## config.mk

```make
export PLATFORM = asap7
export DESIGN_NAME = fir_decim_out_flat
export DESIGN_NICKNAME = d
export VERILOG_FILES = /design/src/rtl/fir_pkg.sv /design/src/rtl/fir_decim_out_if.sv /design/src/rtl/fir_out_fifo.sv /design/src/rtl/fir_decim_out.sv /design/src/flat_wrapper.sv
export SDC_FILE = /design/constraint.sdc
export NUM_CORES = 1
export LEC_CHECK = 0
export CORE_ASPECT_RATIO = 1.2
export CORE_MARGIN = 0.75
export CORE_UTILIZATION = 64
export CORNER = BC
export DETAILED_ROUTE_END_ITERATION = 8
export DONT_BUFFER_PORTS = 1
export PLACE_DENSITY_LB_ADDON = 0.25
export SETUP_SLACK_MARGIN = 40.0
export SYNTH_ARGS = -nofsm -noshare
export SYNTH_HDL_FRONTEND = slang
export SYNTH_SLANG_ARGS = --single-unit
export TNS_END_PERCENT = 20
```

## constraint.sdc

```tcl
# times in ps, capacitances in fF
create_clock -name clk -period 370 [get_ports clk]
set_input_delay 18.5 -clock clk [delete_from_list [all_inputs] [get_ports clk]]
set_output_delay 18.5 -clock clk [all_outputs]
set_load 5 [all_outputs]
```

## src/rtl/fir_pkg.sv

```systemverilog
// Shared fixed-point definitions for the FIR output path: default word
// lengths, the sample type, accumulator sizing and the requantizer.
package fir_pkg;

   localparam int DEF_IN_INTE_WL  = 4;
   localparam int DEF_IN_FRAC_WL  = 8;
   localparam int DEF_OUT_INTE_WL = 4;
   localparam int DEF_OUT_FRAC_WL = 8;

   typedef logic signed [DEF_IN_INTE_WL+DEF_IN_FRAC_WL-1:0] sample_t;

   function automatic int acc_w(input int in_w, input int decim);
      return in_w + $clog2(decim);
   endfunction

   // Result is in output LSB units, clamped to the output range; the wide
   // intermediate keeps the rounding add from ever wrapping.
   function automatic logic signed [63:0] requant(
      input logic signed [63:0] x,
      input int                 in_frac,
      input int                 out_inte,
      input int                 out_frac,
      input bit                 rnd
   );
      logic signed [63:0] y;
      logic signed [63:0] hi;
      logic signed [63:0] lo;
      if (out_frac >= in_frac) begin
         y = x <<< (out_frac - in_frac);
      end else begin
         y = x;
         if (rnd) begin
            y = y + (64'sd1 <<< (in_frac - out_frac - 1));
         end
         y = y >>> (in_frac - out_frac);
      end
      hi = (64'sd1 <<< (out_inte + out_frac - 1)) - 64'sd1;
      lo = -(64'sd1 <<< (out_inte + out_frac - 1));
      if (y > hi) begin
         y = hi;
      end else if (y < lo) begin
         y = lo;
      end
      return y;
   endfunction

endpackage

```

## src/rtl/fir_decim_out_if.sv

```systemverilog
// Fixed-point sample stream with valid/ready; the source drives data/valid.
interface fir_decim_out_if #(
   parameter int INTE_WL = 4,
   parameter int FRAC_WL = 8
);
   logic signed [INTE_WL-1:-FRAC_WL] data;
   logic                             valid;
   logic                             ready;

   modport master (output data, output valid, input ready);
   modport slave  (input data, input valid, output ready);
endinterface

```

## src/rtl/fir_out_fifo.sv

```systemverilog
// Show-ahead synchronous FIFO; a push into a full FIFO without a same-cycle
// pop is dropped and latches a sticky overflow flag.
module fir_out_fifo #(
   parameter int WIDTH = 12,
   parameter int DEPTH = 4
) (
   input  logic             clk,
   input  logic             rst,
   input  logic             clr,
   input  logic             push,
   input  logic [WIDTH-1:0] wdata,
   input  logic             pop,
   output logic [WIDTH-1:0] rdata,
   output logic             full,
   output logic             empty,
   output logic             overflow
);
   localparam int AW = $clog2(DEPTH);
   localparam logic [AW:0] FULL_CNT = DEPTH[AW:0];

   logic [WIDTH-1:0] mem_q [DEPTH];
   logic [WIDTH-1:0] mem_d [DEPTH];
   logic [AW-1:0]    wr_ptr_q, wr_ptr_d;
   logic [AW-1:0]    rd_ptr_q, rd_ptr_d;
   logic [AW:0]      count_q, count_d;
   logic [WIDTH-1:0] last_q, last_d;
   logic             overflow_q, overflow_d;
   logic             pop_en, wr_en, drop;

   assign empty    = (count_q == '0);
   assign full     = (count_q == FULL_CNT);
   assign pop_en   = pop && !empty && !clr;
   assign wr_en    = push && !clr && (!full || pop_en);
   assign drop     = push && !clr && full && !pop_en;
   assign overflow = overflow_q;
   // When empty the output keeps showing whatever was presented last.
   assign rdata    = empty ? last_q : mem_q[rd_ptr_q];

   always_comb begin
      mem_d      = mem_q;
      wr_ptr_d   = wr_ptr_q;
      rd_ptr_d   = rd_ptr_q;
      count_d    = count_q;
      last_d     = rdata;
      overflow_d = overflow_q | drop;
      if (clr) begin
         wr_ptr_d = '0;
         rd_ptr_d = '0;
         count_d  = '0;
      end else begin
         if (wr_en) begin
            mem_d[wr_ptr_q] = wdata;
            wr_ptr_d        = wr_ptr_q + 1'b1;
         end
         if (pop_en) begin
            rd_ptr_d = rd_ptr_q + 1'b1;
         end
         count_d = count_q + (AW+1)'(wr_en) - (AW+1)'(pop_en);
      end
   end

   always_ff @(posedge clk or negedge rst) begin
      if (!rst) begin
         for (int i = 0; i < DEPTH; i++) begin
            mem_q[i] <= '0;
         end
         wr_ptr_q   <= '0;
         rd_ptr_q   <= '0;
         count_q    <= '0;
         last_q     <= '0;
         overflow_q <= 1'b0;
      end else begin
         mem_q      <= mem_d;
         wr_ptr_q   <= wr_ptr_d;
         rd_ptr_q   <= rd_ptr_d;
         count_q    <= count_d;
         last_q     <= last_d;
         overflow_q <= overflow_d;
      end
   end

endmodule

```

## src/rtl/fir_decim_out.sv

```systemverilog
// Integrate-and-dump decimator feeding a requantizer and output FIFO.
// Define FIR_DECIM_ROUND_EN for round-half-up instead of floor.
module fir_decim_out
   import fir_pkg::*;
#(
   parameter int IN_INTE_WL  = DEF_IN_INTE_WL,
   parameter int IN_FRAC_WL  = DEF_IN_FRAC_WL,
   parameter int OUT_INTE_WL = DEF_OUT_INTE_WL,
   parameter int OUT_FRAC_WL = DEF_OUT_FRAC_WL,
   parameter int DECIM       = 4,
   parameter int FIFO_DEPTH  = 4
) (
   input  logic            clk,
   input  logic            rst,
   input  logic            clr,
   fir_decim_out_if.slave  in_if,
   fir_decim_out_if.master out_if,
   output logic            overflow
);
   localparam int IN_W  = IN_INTE_WL + IN_FRAC_WL;
   localparam int OUT_W = OUT_INTE_WL + OUT_FRAC_WL;
   localparam int LOG2D = $clog2(DECIM);
   localparam int ACC_W = acc_w(IN_W, DECIM);
`ifdef FIR_DECIM_ROUND_EN
   localparam bit ROUND_EN = 1'b1;
   localparam logic signed [ACC_W-1:0] DUMP_BIAS = ACC_W'(DECIM / 2);
`else
   localparam bit ROUND_EN = 1'b0;
`endif

   logic signed [IN_W-1:0]  sample;
   logic signed [ACC_W-1:0] acc_q, acc_d;
   logic signed [ACC_W-1:0] sum, dump_sum;
   logic [LOG2D-1:0]        phase_q, phase_d;
   logic signed [IN_W-1:0]  avg_q, avg_d;
   logic                    avg_valid_q, avg_valid_d;
   logic                    last_phase;
   logic [OUT_W-1:0]        req_word;
   logic [OUT_W-1:0]        fifo_rdata;
   logic                    fifo_empty;
   logic                    full_unused;

   // Input is never back-pressured.
   assign in_if.ready = 1'b1;
   assign sample      = in_if.data;
   assign sum         = acc_q + {{LOG2D{sample[IN_W-1]}}, sample};
   assign last_phase  = (phase_q == LOG2D'(DECIM - 1));
`ifdef FIR_DECIM_ROUND_EN
   assign dump_sum    = sum + DUMP_BIAS;
`else
   assign dump_sum    = sum;
`endif

   always_comb begin
      acc_d       = acc_q;
      phase_d     = phase_q;
      avg_d       = avg_q;
      avg_valid_d = 1'b0;
      if (clr) begin
         acc_d   = '0;
         phase_d = '0;
      end else if (in_if.valid) begin
         if (last_phase) begin
            avg_d       = IN_W'(dump_sum >>> LOG2D);
            acc_d       = '0;
            phase_d     = '0;
            avg_valid_d = 1'b1;
         end else begin
            acc_d   = sum;
            phase_d = phase_q + 1'b1;
         end
      end
   end

   always_ff @(posedge clk or negedge rst) begin
      if (!rst) begin
         acc_q       <= '0;
         phase_q     <= '0;
         avg_q       <= '0;
         avg_valid_q <= 1'b0;
      end else begin
         acc_q       <= acc_d;
         phase_q     <= phase_d;
         avg_q       <= avg_d;
         avg_valid_q <= avg_valid_d;
      end
   end

   assign req_word = OUT_W'(requant({{(64-IN_W){avg_q[IN_W-1]}}, avg_q},
                                    IN_FRAC_WL, OUT_INTE_WL, OUT_FRAC_WL, ROUND_EN));

   fir_out_fifo #(
      .WIDTH (OUT_W),
      .DEPTH (FIFO_DEPTH)
   ) u_fifo (
      .clk      (clk),
      .rst      (rst),
      .clr      (clr),
      .push     (avg_valid_q),
      .wdata    (req_word),
      .pop      (out_if.ready),
      .rdata    (fifo_rdata),
      .full     (full_unused),
      .empty    (fifo_empty),
      .overflow (overflow)
   );

   assign out_if.valid = !fifo_empty;
   assign out_if.data  = fifo_rdata;

endmodule

```

## src/flat_wrapper.sv

```systemverilog
// flat-port wrapper written by rule: the top's interface ports become plain ports
module fir_decim_out_flat import fir_pkg::*;
#(
   parameter int IN_INTE_WL  = DEF_IN_INTE_WL,
   parameter int IN_FRAC_WL  = DEF_IN_FRAC_WL,
   parameter int OUT_INTE_WL = DEF_OUT_INTE_WL,
   parameter int OUT_FRAC_WL = DEF_OUT_FRAC_WL,
   parameter int DECIM       = 4,
   parameter int FIFO_DEPTH  = 4
)
  (clk, rst, clr, overflow, in_if_data, in_if_valid, in_if_ready, out_if_data, out_if_valid, out_if_ready);
  fir_decim_out_if #(.INTE_WL(4), .FRAC_WL(8)) in_if_i ();
  fir_decim_out_if #(.INTE_WL(4), .FRAC_WL(8)) out_if_i ();
  input  logic clk;
  input  logic rst;
  input  logic clr;
  output logic overflow;
  input wire logic [$bits(in_if_i.data)-1:0] in_if_data;
  input wire logic [$bits(in_if_i.valid)-1:0] in_if_valid;
  output wire logic [$bits(in_if_i.ready)-1:0] in_if_ready;
  output wire logic [$bits(out_if_i.data)-1:0] out_if_data;
  output wire logic [$bits(out_if_i.valid)-1:0] out_if_valid;
  input wire logic [$bits(out_if_i.ready)-1:0] out_if_ready;
  assign in_if_i.data = in_if_data;
  assign in_if_i.valid = in_if_valid;
  assign in_if_ready = in_if_i.ready;
  assign out_if_data = out_if_i.data;
  assign out_if_valid = out_if_i.valid;
  assign out_if_i.ready = out_if_ready;
  fir_decim_out #(.IN_INTE_WL(IN_INTE_WL), .IN_FRAC_WL(IN_FRAC_WL), .OUT_INTE_WL(OUT_INTE_WL), .OUT_FRAC_WL(OUT_FRAC_WL), .DECIM(DECIM), .FIFO_DEPTH(FIFO_DEPTH)) u_core (.clk(clk), .rst(rst), .clr(clr), .in_if(in_if_i), .out_if(out_if_i), .overflow(overflow));
endmodule
```

## asap7_excerpts/config.mk

```make
# From asap7/config.mk (excerpt)
# A value set with ?= is a default, which the design's own settings replace.
export DONT_USE_CELLS          = *x1p*_ASAP7* *xp*_ASAP7*
export DONT_USE_CELLS          += SDF* ICG*
export IO_PLACER_H             ?= M4
export IO_PLACER_V             ?= M5
export MIN_ROUTING_LAYER       ?= M2
export MIN_CLK_ROUTING_LAYER   ?= M4
export MAX_ROUTING_LAYER       ?= M7
```

## asap7_excerpts/tech.lef

```lef
# From asap7/lef/asap7_tech_1x_201209.lef (excerpt)
LAYER M1
  TYPE ROUTING ;
  DIRECTION VERTICAL ;
  PITCH 0.036 ;
  WIDTH 0.018 ;
END M1
LAYER M2
  TYPE ROUTING ;
  DIRECTION HORIZONTAL ;
  WIDTH 0.018 ;
  PITCH 0.045 0.036 ;
END M2
LAYER M3
  TYPE ROUTING ;
  DIRECTION VERTICAL ;
  PITCH 0.036 ;
  WIDTH 0.018 ;
END M3
LAYER M4
  TYPE ROUTING ;
  DIRECTION HORIZONTAL ;
  PITCH 0.048 ;
  WIDTH 0.024 ;
END M4
LAYER M5
  TYPE ROUTING ;
  DIRECTION VERTICAL ;
  PITCH 0.048 ;
  WIDTH 0.024 ;
END M5
LAYER M6
  TYPE ROUTING ;
  DIRECTION HORIZONTAL ;
  PITCH 0.064 ;
  WIDTH 0.032 ;
END M6
LAYER M7
  TYPE ROUTING ;
  DIRECTION VERTICAL ;
  PITCH 0.064 ;
  WIDTH 0.032 ;
  TYPE ROUTING ;
  DIRECTION VERTICAL ;
END M7
# From asap7/lef/asap7sc7p5t_28_R_1x_220121a.lef (excerpt)
SITE asap7sc7p5t
  CLASS CORE ;
  SIZE 0.054 BY 0.270 ;
END asap7sc7p5t
```

## asap7_excerpts/setRC.tcl

```tcl
# From asap7/setRC.tcl (excerpt)
# Resistance in kohm and capacitance in fF, per um of wire. Final timing uses extracted values instead.
set_layer_rc -layer M2 -resistance 4.62311E-02 -capacitance 1.84542E-01
set_layer_rc -layer M3 -resistance 3.63251E-02 -capacitance 1.53955E-01
set_layer_rc -layer M4 -resistance 2.03083E-02 -capacitance 1.89434E-01
set_layer_rc -layer M5 -resistance 1.93005E-02 -capacitance 1.71593E-01
set_layer_rc -layer M6 -resistance 1.18619E-02 -capacitance 1.76146E-01
set_layer_rc -layer M7 -resistance 1.25311E-02 -capacitance 1.47030E-01
set_wire_rc -signal -resistance 3.23151E-02 -capacitance 1.73323E-01
set_wire_rc -clock -resistance 5.13971E-02 -capacitance 1.44549E-01
```

## asap7_excerpts/cells.lib

```liberty
/* Excerpt of the cell library that the flow read, with its values unchanged. It holds, for a
   selection of cell families, the type with the most instances after synthesis of run 1. It also
   covers part of the worst setup path after layout of run 1. Delay tables are given for some arcs
   of that path, cut to the rows and columns near its slews and loads. Where several tables fit an
   arc's edges, the slowest sets its delay; tables that set no delay on this path are left out. All
   files have the units and conditions of the first. Other cells, attributes and tables are omitted.
   */
/* asap7/lib/NLDM/asap7sc7p5t_AO_RVT_FF_nldm_211120.lib.gz */
library (asap7sc7p5t_AO_RVT_FF_nldm_211120) {
  delay_model : table_lookup;
  capacitive_load_unit (1,ff);
  leakage_power_unit : "1pW";
  time_unit : "1ps";
  voltage_unit : "1V";
  nom_temperature : 0;
  nom_voltage : 0.77;
  operating_conditions (PVT_0P77V_0C) {
    process : 1;
    temperature : 0;
    voltage : 0.77;
  }
  lu_table_template (delay_template_7x7_x1) {
    variable_1 : input_net_transition;
    variable_2 : total_output_net_capacitance;
  }
  cell (AOI21x1_ASAP7_75t_R) {
    area : 0.11664;
    leakage_power () {
      value : 80.7926;
    }
    pin (Y) {
      direction : output;
      function : "(!A1 * !B) + (!A2 * !B)";
      timing () {
        related_pin : "B";
        timing_sense : negative_unate;
        timing_type : combinational;
        when : "(A1 * !A2)";
        cell_rise (delay_template_7x7_x1) {
          index_1 ("5, 10, 20");
          index_2 ("5.76, 11.52");
          values ( \
            "20.5693, 35.1955", \
            "22.0752, 36.696", \
            "25.2913, 39.8242" \
          );
        }
      }
    }
    pin (A1) {
      direction : input;
      capacitance : 1.23979;
      rise_capacitance : 1.22328;
      fall_capacitance : 1.23979;
    }
    pin (A2) {
      direction : input;
      capacitance : 1.08977;
      rise_capacitance : 1.08884;
      fall_capacitance : 1.08977;
    }
    pin (B) {
      direction : input;
      capacitance : 1.24162;
      rise_capacitance : 1.24162;
      fall_capacitance : 1.23913;
    }
  }
}
/* asap7/lib/NLDM/asap7sc7p5t_INVBUF_RVT_FF_nldm_220122.lib.gz */
library (asap7sc7p5t_INVBUF_RVT_FF_nldm_211120) {
  lu_table_template (delay_template_7x7_x1) {
    variable_1 : input_net_transition;
    variable_2 : total_output_net_capacitance;
  }
  cell (BUFx3_ASAP7_75t_R) {
    area : 0.08748;
    pin (Y) {
      direction : output;
      function : "A";
      timing () {
        related_pin : "A";
        timing_sense : positive_unate;
        timing_type : combinational;
        cell_fall (delay_template_7x7_x1) {
          index_1 ("10, 20, 40");
          index_2 ("11.52, 23.04");
          values ( \
            "22.91, 31.9999", \
            "26.0084, 35.091", \
            "30.9357, 40.0614" \
          );
        }
      }
    }
    pin (A) {
      direction : input;
      capacitance : 0.693513;
      rise_capacitance : 0.693366;
      fall_capacitance : 0.693513;
    }
  }
  cell (INVx1_ASAP7_75t_R) {
    area : 0.04374;
    leakage_power () {
      value : 32.6162;
    }
    pin (Y) {
      direction : output;
      function : "!A";
      timing () {
        related_pin : "A";
        timing_sense : negative_unate;
        timing_type : combinational;
        cell_fall (delay_template_7x7_x1) {
          index_1 ("40, 80");
          index_2 ("0.72, 1.44, 2.88");
          values ( \
            "9.35102, 13.0167, 18.6943", \
            "11.6061, 16.525, 24.021" \
          );
        }
      }
    }
    pin (A) {
      direction : input;
      capacitance : 0.683716;
      rise_capacitance : 0.683678;
      fall_capacitance : 0.683716;
    }
  }
}
/* asap7/lib/NLDM/asap7sc7p5t_OA_RVT_FF_nldm_211120.lib.gz */
library (asap7sc7p5t_OA_RVT_FF_nldm_211120) {
  lu_table_template (delay_template_7x7_x1) {
    variable_1 : input_net_transition;
    variable_2 : total_output_net_capacitance;
  }
  cell (OA211x2_ASAP7_75t_R) {
    area : 0.11664;
    pin (Y) {
      direction : output;
      function : "(A1 * B * C) + (A2 * B * C)";
      timing () {
        related_pin : "C";
        timing_sense : positive_unate;
        timing_type : combinational;
        when : "(A1 * A2 * B)";
        cell_fall (delay_template_7x7_x1) {
          index_1 ("10, 20, 40, 80");
          index_2 ("1.44, 2.88");
          values ( \
            "28.6706, 31.5883", \
            "31.9513, 34.8739", \
            "39.046, 41.9706", \
            "51.105, 54.2167" \
          );
        }
      }
    }
    pin (A1) {
      direction : input;
      capacitance : 0.541166;
      rise_capacitance : 0.536639;
      fall_capacitance : 0.541166;
    }
    pin (A2) {
      direction : input;
      capacitance : 0.570419;
      rise_capacitance : 0.570067;
      fall_capacitance : 0.570419;
    }
    pin (B) {
      direction : input;
      capacitance : 0.437017;
      rise_capacitance : 0.437017;
      fall_capacitance : 0.430291;
    }
    pin (C) {
      direction : input;
      capacitance : 0.447261;
      rise_capacitance : 0.447261;
      fall_capacitance : 0.439142;
    }
  }
}
/* asap7/lib/NLDM/asap7sc7p5t_SIMPLE_RVT_FF_nldm_211120.lib.gz */
library (asap7sc7p5t_SIMPLE_RVT_FF_nldm_250407) {
  lu_table_template (delay_template_7x7) {
    variable_1 : input_net_transition;
    variable_2 : total_output_net_capacitance;
  }
  cell (AND3x1_ASAP7_75t_R) {
    area : 0.08748;
    pin (Y) {
      direction : output;
      function : "(A * B * C)";
      timing () {
        related_pin : "B";
        timing_sense : positive_unate;
        timing_type : combinational;
        cell_rise (delay_template_7x7) {
          index_1 ("20, 40");
          index_2 ("0.72, 1.44, 2.88");
          values ( \
            "19.5793, 22.1907, 26.653", \
            "22.2795, 24.9614, 29.5257" \
          );
        }
      }
    }
    pin (A) {
      direction : input;
      capacitance : 0.653322;
      rise_capacitance : 0.652422;
      fall_capacitance : 0.653322;
    }
    pin (B) {
      direction : input;
      capacitance : 0.612447;
      rise_capacitance : 0.612447;
      fall_capacitance : 0.601276;
    }
    pin (C) {
      direction : input;
      capacitance : 0.645417;
      rise_capacitance : 0.645417;
      fall_capacitance : 0.633478;
    }
  }
}
/* asap7/lib/NLDM/asap7sc7p5t_SEQ_RVT_FF_nldm_220123.lib */
library (asap7sc7p5t_SEQ_RVT_FF_nldm_220123) {
  lu_table_template (delay_template_7x7) {
    variable_1 : input_net_transition;
    variable_2 : total_output_net_capacitance;
  }
  cell (DFFASRHQNx1_ASAP7_75t_R) {
    area : 0.37908;
    leakage_power () {
      value : 190.671;
    }
    pin (QN) {
      direction : output;
      function : "IQN";
      timing () {
        related_pin : "CLK";
        timing_sense : non_unate;
        timing_type : rising_edge;
        cell_rise (delay_template_7x7) {
          index_1 ("20, 40, 80");
          index_2 ("2.88, 5.76");
          values ( \
            "50.5411, 60.2201", \
            "54.4694, 64.1477", \
            "59.6159, 69.2883" \
          );
        }
      }
    }
    pin (CLK) {
      direction : input;
      capacitance : 0.503152;
      rise_capacitance : 0.503152;
      fall_capacitance : 0.502958;
    }
    pin (D) {
      direction : input;
      capacitance : 0.623429;
      rise_capacitance : 0.623429;
      fall_capacitance : 0.620511;
    }
    pin (RESETN) {
      direction : input;
      capacitance : 0.802909;
      rise_capacitance : 0.802909;
      fall_capacitance : 0.800303;
    }
    pin (SETN) {
      direction : input;
      capacitance : 1.16446;
      rise_capacitance : 1.16211;
      fall_capacitance : 1.16446;
    }
    ff (IQN,IQNN) {
      clear : "!SETN";
      clocked_on : "CLK";
      next_state : "!D";
      preset : "!RESETN";
    }
  }
}
```

==> Word-level counts from Yosys, hierarchy flattened <==
Cells that the tools add are included.
{ "totals": {"input_bits": 17, "ff_bits": 97, "output_inout_bits": 15} }
{ "classes": {"n_addsub": 6, "order_cmp": 5, "n_bitwise": 4, "muxes": 23, "n_reduce_logical": 18, "eq_ne": 2} }
{ "ops": {"columns": ["op", "count"], "rows": [
  ["$mux W12", 6],
  ["$bwmux W48", 1],
  ["$mux W14", 3],
  ["$bmux W12 S2", 1],
  ["$demux W12 S2", 1],
  ["$add A14 B14 Y14", 1],
  ["$mux W2", 7],
  ["$gt A12 B12 Y1 const B", 1],
  ["$lt A12 B12 Y1 const B", 1],
  ["$logic_and A1 B1 Y1", 7],
  ["$add A2 B1 Y2 const B", 3],
  ["$ge A3 B3 Y1 const B", 2],
  ["$not A2 Y3", 2],
  ["$reduce_bool A2 Y1", 3],
  ["$logic_not A1 Y1", 4],
  ["$add A3 B1 Y3", 1],
  ["$eq A3 B3 Y1 const B", 1],
  ["$logic_not A3 Y1", 1],
  ["$lt A3 B1 Y1 const B", 1],
  ["$mux W1", 3],
  ["$mux W3", 1],
  ["$reduce_and A3 Y1", 1],
  ["$sub A3 B1 Y3", 1],
  ["$eq A2 B2 Y1 const B", 1],
  ["4 further kinds", 4]
]} }

==> Depth between registers and ports, before layout <==
Gate-level depths: netlist of run 1.
{ "depth": {"word_depth": 9, "ltp_mapped": 8} }

==> By module <==
From an unflattened synthesis of run 1, not the netlist that was laid out.
{ "unflattened": {"hier_cells": 627, "hier_area_um2": 87.480} }
{ "modules_own_cells": {"columns": ["mod", "area_per_inst_um2", "cells_each", "instances"], "rows": [
  ["fir_out_fifo", 53.596, 375, 1],
  ["fir_decim_out", 33.884, 252, 1]
]} }

==> Worst setup path before layout of run 1 <==
No wires, ideal clock.
{ "synth_path": {"path_type": "register -> register", "from": "register u_core.u_fifo.count_q[0]", "to": "register u_core.u_fifo.count_q[2]", "arrival_ps": 227.3, "slack_ps": 128.1, "n_path_buf": 1, "setup_ps": 14.6, "stages_incl_launch_ff": 9, "t_required_ps": 355.4, "path_cell_list": "DFFASRHQNx1 > AND3x1 > INVx1 > BUFx2 > AND4x1 > FAx1 > XNOR2x2 > XNOR2x2 > AND2x2"} }
{ "synth_between": {"elab_chain_cells": 9, "word_cells_on_any_way": 11, "cone_classes": "2 x add/sub; 1 x eq/ne; 1 x mux; 7 x reduce/logical"} }
{ "synth_rtl": {"columns": ["element", "line_no", "source"], "rows": [
  ["start, declared", "fir_out_fifo.sv:25", "logic [AW:0] count_q, count_d;"],
  ["start signal, assigned", "fir_out_fifo.sv:76", "count_q <= count_d;"],
  ["$logic_not A3 Y1 (*)", "fir_out_fifo.sv:30", "assign empty = (count_q == '0);"],
  ["$logic_not A1 Y1 (*)", null, null],
  ["via out_if_valid", "flat_wrapper.sv:22", "output wire logic [$bits(out_if_i.valid)-1:0] out_if_valid;"],
  ["$logic_and A1 B1 Y1 (*) (2 in a row)", "fir_out_fifo.sv:32", "assign pop_en = pop && !empty && !clr;"],
  ["$logic_or A1 B1 Y1", "fir_out_fifo.sv:33", "assign wr_en = push && !clr && (!full || pop_en);"],
  ["$logic_and A1 B1 Y1", "fir_out_fifo.sv:33", null],
  ["$add A3 B1 Y3", "fir_out_fifo.sv:58", "count_d = count_q + (AW+1)'(wr_en) - (AW+1)'(pop_en);"],
  ["$sub A3 B1 Y3 (*)", "fir_out_fifo.sv:58", null],
  ["$mux W3 (*)", "fir_out_fifo.sv:46", "if (clr) begin"],
  ["via u_core.u_fifo.count_d[2]", "fir_out_fifo.sv:25", null]
]} }
Mark *: on every way through the listed nets, which the timed path passes. The rest lies on a longest branch.
A chain may end at the register's enable or synchronous reset.

==> Worst setup path after layout of run 1 <==
{ "layout_path": {"from": "register u_core.u_fifo.count_q[0]", "to": "output out_if_data[6]"} }
{ "layout_between": {"elab_chain_cells": 2} }
{ "layout_rtl": {"columns": ["element", "line_no", "source"], "rows": [
  ["$logic_not A3 Y1", "fir_out_fifo.sv:30", null],
  ["$mux W12", "fir_out_fifo.sv:37", "assign rdata = empty ? last_q : mem_q[rd_ptr_q];"],
  ["end, declared", "flat_wrapper.sv:21", "output wire logic [$bits(out_if_i.data)-1:0] out_if_data;"]
]} }
Every way passes these cells.

==> The excerpt's cells in the synthesized netlist of run 1 <==
{ "synth_cells_by_type": {"columns": ["cell_type", "count", "area_um2"], "rows": [
  ["DFFASRHQNx1", 97, 36.771],
  ["AOI21x1", 61, 7.115],
  ["INVx1", 51, 2.231],
  ["AND3x1", 46, 4.024],
  ["OA211x2", 31, 3.616],
  ["BUFx3", 7, 0.612],
  ["other types (34)", 266, 27.833],
  ["total", 559, 82.202]
]} }

==> Cell delays on the worst setup path of the routed design of run 1 <==
Extracted parasitics: loads include the wires, and delays are computed at the effective capacitance, not at the whole load.
{ "layout_launch": {"path_type": "register -> output", "launch_clock_arrival_ps": 48.1} }
{ "layout_path_arcs": {"columns": ["cell_type", "pins", "edge_in_out", "wire_delay_in_ps", "in_slew_ps", "output_load_fF", "arc_delay_ps"], "rows": [
  ["DFFASRHQNx1", "CLK to QN", "rise to rise", 0.0, 20.7, 4.61, 56.4],
  ["AND3x1", "B to Y", "rise to rise", 0.3, 38.8, 0.80, 22.4],
  ["BUFx3", "A to Y", "rise to rise", 0.1, 10.0, 17.29, 24.8],
  ["INVx1", "A to Y", "rise to fall", 0.7, 41.6, 1.43, 13.0],
  ["BUFx3", "A to Y", "fall to fall", 0.1, 16.3, 13.78, 23.2],
  ["OA211x2", "C to Y", "fall to fall", 6.4, 34.8, 1.64, 37.6],
  ["AOI21x1", "B to Y", "fall to rise", 0.2, 12.4, 6.01, 23.1]
]} }
{ "layout_path_end": {"arrival_ps": 257.0, "t_required_ps": 351.5, "slack_ps": 94.5} }

==> reports/metrics.csv, run 1 <==
stage;metric;value;unit
grt;GRT Total Usage;11.3;%
synthesis;most numerous cell in the Yosys netlist;DFFASRHQNx1;
floorplan;core area;125;um2
synthesis;count of cell types in the netlist;40;
synthesis;ys flop type;DFFASRHQNx1;
pwr;cell leakage power;51.5;nW
drt;vias;5432;
setup_path;CP arrival;257;ps
setup_path;CP Capture Type;output port;
grt;number of global-route vias before repair;5041;
setup_path;R2R setup slack;119;ps
synthesis;main area contributors after synthesis;DFFASRHQNx1, AOI21x1, AND2x2, AND3x1, OA211x2;
place;hpwl dp;1060;um
drt;drt via density;7.16;
clock_tree;worst skew pair latency;50;ps
sta;hold_ws;0.108;ps
synthesis;Synth warnings;1;
setup_path;Crit Reg-Reg Endpoint;u_core.u_fifo.mem_q[46]$_DFFE_PN0P_;
sta;Final Max Slew Viols;0;
floorplan;# rows;45;
pwr;Max IR drop VDD;3620;uV
place;Buffers on Ports;0;
synthesis;sequential share of the synthesized area;44.7;%
sta;unrepaired setup endpoints after global routing;no;
grt;global-route wire length before repair;2430;um
drt;final wirelength;1460;um
sta;TNS Setup;0;ps
sta;Setup-failing EPs final;0;
sta;Post-Route Skew;4.03;ps
synthesis;Post-Syn Instances;559;
synthesis;XOR/XNOR Fraction of Synth Area;6.51;%
clock_tree;Clock Path Buffers;2;
synthesis;asr flop ratio synth;100;%
sta;f_max;3630;MHz
drt;drt pass-1 iters;3;
synthesis;simple-gate area share of the yosys netlist;17.8;%
setup_path;CP Launch Type;flip-flop;
synthesis;Synth area leader;DFFASRHQNx1;
clock_tree;CTS Buf Count;9;
sta;Final Hold Vio Count;0;
pwr;power density over the cells;13300;nW/um2
clock_tree;htree depth;3;
final_layout;layout cell share with drive strength beyond 1;28.1;%
final_layout;nets;683;
drt;DR WL/cell;1.92;um
grt;largest net degree at the start of global routing;57;
floorplan;I/O pins;32;
floorplan;die width;11.8;um
flow_run;maxcap violations;0;
place;number of placed cells counting well taps;717;
setup_path;worst r2r src;u_core.u_fifo.count_q[1]$_DFF_PN0_;
final_layout;Area Overhead vs Synth;10.2;%
drt;DR DRC count;0;
synthesis;adder-cell share of the synthesized area;0.248;%
synthesis;Yosys reg bits;97;
sta;Period minus WS final;275;ps
final_layout;non-filler cells, final;759;
status;status;finished, final reports clean;
final_layout;antenna cells;0;
place;gpl congestion;0.589;
synthesis;Syn Std Cell Area;82.2;um2
synthesis;Synth top cells by count;DFFASRHQNx1, AOI21x1, INVx1, AND2x2, AND3x1;
synthesis;syn_area_per_cell;0.147;um2
hold_path;Hold Crit Class;primary input to async pin;
setup_path;critical path type;flip-flop to output port;
clock_tree;clk sinks;97;
pwr;Power, Total;0.00121;W
synthesis;area share of the largest cell type after synthesis;44.7;%
clock_tree;Root Buffer Master;BUFx4;
drt;Detailed Route Iter0 Violations;189;
drt;ANT nets after route;0;
clock_tree;CTS tree;built;
sta;fin crit share;74.5;%
setup_path;Max FO, Critical Path;14;
synthesis;largest family of logic cells by synthesized area;compound AO/OA/AOI/OAI gates;
floorplan;Die Area;165;um2
sta;worst slew pin tran;138;ps
synthesis;post-synthesis compound-gate area fraction;24.7;%
setup_path;FF-to-FF path depth;6;
clock_tree;CTS clk-pin slew, worst paths;21;ps
floorplan;height of the die;13.9;um
sta;Slew HR;56.8;%
floorplan;Starting Density;65.6;%
setup_path;CP required;352;ps
grt;grt total ovfl;0;
[where the power goes]
part	total (W)	switching (W)	internal (W)	leakage, nW
Clock	0.000222	0.000133	0.0000894	1.23
Sequential	0.000509	0.0000766	0.000432	12.0
Combinational	0.000477	0.000247	0.000229	38.2
[critical path: stages (launching register included)]
cell and delay, ps:
DFFASRHQNx1 56, AND3x1 22, BUFx3 25, INVx1 13, BUFx3 23, OA211x2 38
AOI21x1 23
[per-stage QoR]
| stage | instance area, um2 | util [%] | worst slack, ps |
|---|---|---|---|
| global route | 90.6 | 72.3 | 84.2 |
| floorplan | 86.4 | - | 128 |
| global placement | 86.9 | 69.4 | 131 |
| CTS | 90.4 | 72.2 | 93.9 |
| finish | 90.6 | 72.3 | 94.5 |
| detailed placement | 86.9 | 69.4 | 127 |
[kinds of logic after synthesis]
kind of cell,Yosys count
fa+ha+maj,1
xor+xnor,33
flops,97
other cells,1
buf+inv,86
compound gates,177
simple gates,164
[worst max-delay path by stage]
stage / startpoint / cells after the start / slack [ps] / end
after floorplan: u_core.u_fifo.count_q[0]$_DFF_PN0_ / 8 / 128 / u_core.u_fifo.count_q[2]$_DFF_PN0_
after global placement: u_core.u_fifo.count_q[1]$_DFF_PN0_ / 6 / 131 / u_core.u_fifo.mem_q[46]$_DFFE_PN0P_
after detailed placement: u_core.u_fifo.count_q[1]$_DFF_PN0_ / 6 / 127 / u_core.u_fifo.mem_q[46]$_DFFE_PN0P_
after CTS: u_core.u_fifo.count_q[0]$_DFF_PN0_ / 6 / 94 / out_if_data[6]
after global routing: u_core.u_fifo.count_q[0]$_DFF_PN0_ / 6 / 84 / out_if_data[6]
final: u_core.u_fifo.count_q[0]$_DFF_PN0_ / 6 / 95 / out_if_data[6]
[area by class of cell]
cell class                 count  area [um2]
multi-input combinational    375        40.5
sequential                    97        36.8
fill                         664        34.7
tie                           98        4.29
tap                           90        2.62
timing repair buffer          31        2.42
inverter                      53        2.35
clock buffer                  11        1.27
clock inverter                 4       0.335
[layout by cell type (no fill, tap or decap), drive strengths merged, types with 3 or more instances in the layout]
master | netlist | routed
AO32 | 6 | 6
OAI21 | 5 | 5
AOI21 | 61 | 61
OAI22 | 5 | 5
DFFASRHQN | 97 | 97
NAND2 | 25 | 25
BUF | 33 | 42
OR2 | 9 | 9
AO22 | 9 | 9
AO21 | 35 | 35
OR4 | 3 | 3
AO221 | 3 | 3
AND2 | 48 | 48
OA21 | 15 | 15
OA211 | 31 | 31
XOR2 | 9 | 9
AND3 | 46 | 46
INV | 53 | 57
TIEHI | 1 | 98
NOR2 | 18 | 18
XNOR2 | 24 | 24
AND4 | 3 | 3
OR3 | 10 | 10
[state kept, by name, indices dropped and copies added, names as in the netlist, 2 cells and up]
signal	count
u_core.acc_q	14
u_core.avg_q	12
u_core.phase_q	2
u_core.u_fifo.count_q	3
u_core.u_fifo.last_q	12
u_core.u_fifo.mem_q	48
u_core.u_fifo.rd_ptr_q	2
u_core.u_fifo.wr_ptr_q	2
[routing by layer]
metal  GRT usage, %  vias to the layer above  routed length, um
M7                0                        -                  0
M6                0                        0                  0
M5             2.39                        0                 28
M4             2.45                       28                128
M3             24.5                      306                807
M2             26.0                     3079                494
M1                -                     2019                  -
[repair_timing]
action,in CTS,in global routing
endpoints found under the setup margin,0,0
endpoints found under the hold margin,126,2
hold buffers,25,2
setup buffers,0,0
(Power assumes the default switching activity.)
==> inputs of run 2 (changes only) <==
Settings changed: CORE_UTILIZATION 64 to 57.
Clock period 370 ps to 250 ps, I/O delays scaled along.
==> run 2 against run 1 <==
Effect of this change: global-route usage is 0.77 points lower; die area is 11% higher; clock-buffer cell count is 4 higher; cell count is 7.1% higher; total power is 63% higher; cell area is 6.9% higher; register-to-register slack worse by 96 ps; sequential cell count stayed put; sequential share of layout area is 2.6 points lower; critical endpoint is now out_if_data[4]; largest cell class unchanged; largest power group is now combinational cells; highest routed layer unchanged.
==> reports/metrics.csv, run 2 (same netlist as run 1, synthesis figures left out) <==
stage;metric;value;unit;change
clock_tree;CTS Buf Count;9;;unchanged
clock_tree;htree depth;3;;unchanged
sta;Post-Route Skew;3.80;ps;-0.227 ps
drt;DR WL/cell;1.92;um;-0.12%
status;status;finished, final reports clean;;
final_layout;nets;730;;+6.9%
drt;Detailed Route Iter0 Violations;175;;-7.4%
pwr;Max IR drop VDD;8920;uV;+150%
final_layout;Regs by FF count;u_core.u_fifo.mem_q: 48 flops, u_core.acc_q: 14 flops;;
final_layout;most common cell after layout, fill and taps aside;TIEHIx1;;
drt;drt via density;6.93;;-3.1%
sta;unrepaired setup endpoints after global routing;yes;;
grt;global-route wire length before repair;2510;um;+3.1%
floorplan;core area;141;um2;+13%
setup_path;CP arrival;223;ps;-34 ps
sta;f_max;4250;MHz;
sta;Slew HR;22.9;%;-34 points
final_layout;Area Overhead vs Synth;17.8;%;
drt;final wirelength;1560;um;+7.0%
clock_tree;CTS tree;built;;
drt;drt pass-1 iters;4;;+1
place;Buffers on Ports;0;;unchanged
sta;Period minus WS final;235;ps;
place;gpl congestion;0.570;;-3.2%
floorplan;I/O pins;32;;unchanged
pwr;Power, Total;0.00197;W;+63%
drt;vias;5637;;+3.8%
flow_run;maxcap violations;0;;unchanged
sta;TNS Setup;0;ps;unchanged
hold_path;Hold Crit Class;primary input to async pin;;
setup_path;CP Capture Type;output port;;
floorplan;height of the die;14.7;um;+5.3%
clock_tree;Root Buffer Master;BUFx4;;
final_layout;antenna cells;0;;unchanged
grt;GRT Total Usage;10.6;%;-0.77 points
grt;largest net degree at the start of global routing;98;;+72%
pwr;cell leakage power;61.0;nW;+19%
final_layout;Largest register FFs;48;;unchanged
setup_path;Max FO, Critical Path;6;;-8
sta;Setup-failing EPs final;0;;unchanged
sta;worst slew pin tran;247;ps;+109 ps
pwr;power density over the cells;20400;nW/um2;+53%
clock_tree;CTS clk-pin slew, worst paths;20;ps;about the same
floorplan;Die Area;183;um2;+11%
final_layout;commonest non-fill, non-tap cells in the layout;TIEHIx1, DFFASRHQNx1, AOI21x1, INVx1, AND2x2;;
drt;ANT nets after route;0;;unchanged
setup_path;R2R setup slack;24;ps;-96 ps
sta;fin crit share;94.2;%;
sta;Final Max Slew Viols;0;;unchanged
floorplan;# rows;48;;+6.7%
place;hpwl dp;1070;um;+1.2%
drt;DR DRC count;0;;unchanged
clock_tree;worst skew pair latency;49;ps;about the same
sta;Final Hold Vio Count;0;;unchanged
final_layout;layout cell share with drive strength beyond 1;33.6;%;+5.5 points
clock_tree;Clock Path Buffers;2;;unchanged
setup_path;critical path type;flip-flop to output port;;
grt;number of global-route vias before repair;5287;;+4.9%
setup_path;CP Launch Type;flip-flop;;
grt;grt total ovfl;0;;unchanged
setup_path;CP required;238;ps;-114 ps
final_layout;Largest Register;u_core.u_fifo.mem_q;;
floorplan;Starting Density;58.1;%;-7.4 points
sta;hold_ws;0.153;ps;+0.0448 ps
floorplan;die width;12.5;um;+5.2%
clock_tree;clk sinks;97;;unchanged
==> run 2: changes by cell type in the layout (fill, tap and decap cells not counted) <==
cell     delta
AND3x1      -1
AND3x4      +1
BUFx12      +1
BUFx12f     +2
BUFx2       +8
BUFx3      +19
BUFx4       +1
BUFx6f     +18
BUFx8       +2
INVx1       -3
INVx2       +1
INVx5       -1
NAND2x1     -1
NAND2x2     +1
==> run 2: report_power, final <==
group          switching (W)  internal (W)
sequential          0.000104      0.000641
combinational       0.000410      0.000453
clock               0.000187      0.000179
==> run 2: final timing paths <==
| check | from | endpoint | cells after the start |
|---|---|---|---|
| worst max-delay path | u_core.u_fifo.rd_ptr_q[0]$_DFFE_PN0P_ | out_if_data[4] | 8 |
| worst min-delay path | rst | u_core.u_fifo.mem_q[7]$_DFFE_PN0P_ | 4 |
| worst max register to register | u_core.u_fifo.count_q[1]$_DFF_PN0_ | u_core.u_fifo.mem_q[25]$_DFFE_PN0P_ | 8 |
| worst min register to register | u_core.u_fifo.mem_q[4]$_DFFE_PN0P_ | u_core.u_fifo.mem_q[4]$_DFFE_PN0P_ | 1 |
| max in group asynchronous | rst | u_core.avg_valid_q$_DFF_PN0_ | 4 |
| min in group clk | in_if_data[9] | u_core.avg_q[8]$_DFFE_PN0P_ | 4 |
==> run 2: worst max-delay path, stage by stage, from the launching register on <==
cell and delay [ps]:
DFFASRHQNx1 44, BUFx6f 19, BUFx12f 15, NAND2x1 10, OA211x2 20, INVx1 5, OA211x2 26, AOI21x1 13
BUFx6f 17
==> run 2: timing repair <==
item / CTS / global route
setup endpoints to repair: 45 / 72
endpoints found under the hold margin: 132 / 7
cloned: 3 / 3
hold buffers: 29 / 3
setup buffers: 10 / 6
pin swaps: 5 / 2
==> run 2: final cells by class <==
| type | instances | area, um2 |
|---|---|---|
| fill | 705 | 44.5 |
| multi-input combinational | 375 | 40.7 |
| sequential | 97 | 36.8 |
| timing repair buffer | 78 | 7.95 |
| tie | 98 | 4.29 |
| tap | 96 | 2.80 |
| inverter | 53 | 2.43 |
| clock buffer | 15 | 1.82 |
| clock inverter | 1 | 0.0729 |
==> run 2: stage by stage <==
step	utilization, %	instances	cell area (um2)	setup slack [ps]
after global placement	63.5	743	89.8	36.5
final	68.5	813	96.8	14.6
after global routing	68.5	813	96.8	7.10
after floorplan	-	656	86.6	28.9
after detailed placement	63.5	743	89.8	31.3
after CTS	67.7	801	95.7	18.3
==> run 2: per-layer routing <==
| metal | track usage [%] | share of wire (%) | vias to the layer above | wire length, um |
|---|---|---|---|---|
| M6 | 0 | 0 | 0 | 0 |
| M3 | 24.2 | 57 | 316 | 892 |
| M2 | 22.6 | 33 | 3184 | 518 |
| M4 | 2.41 | 8.3 | 23 | 130 |
| M5 | 1.85 | 1.2 | 0 | 19 |
| M7 | 0 | 0 | - | 0 |
| M1 | - | - | 2114 | - |
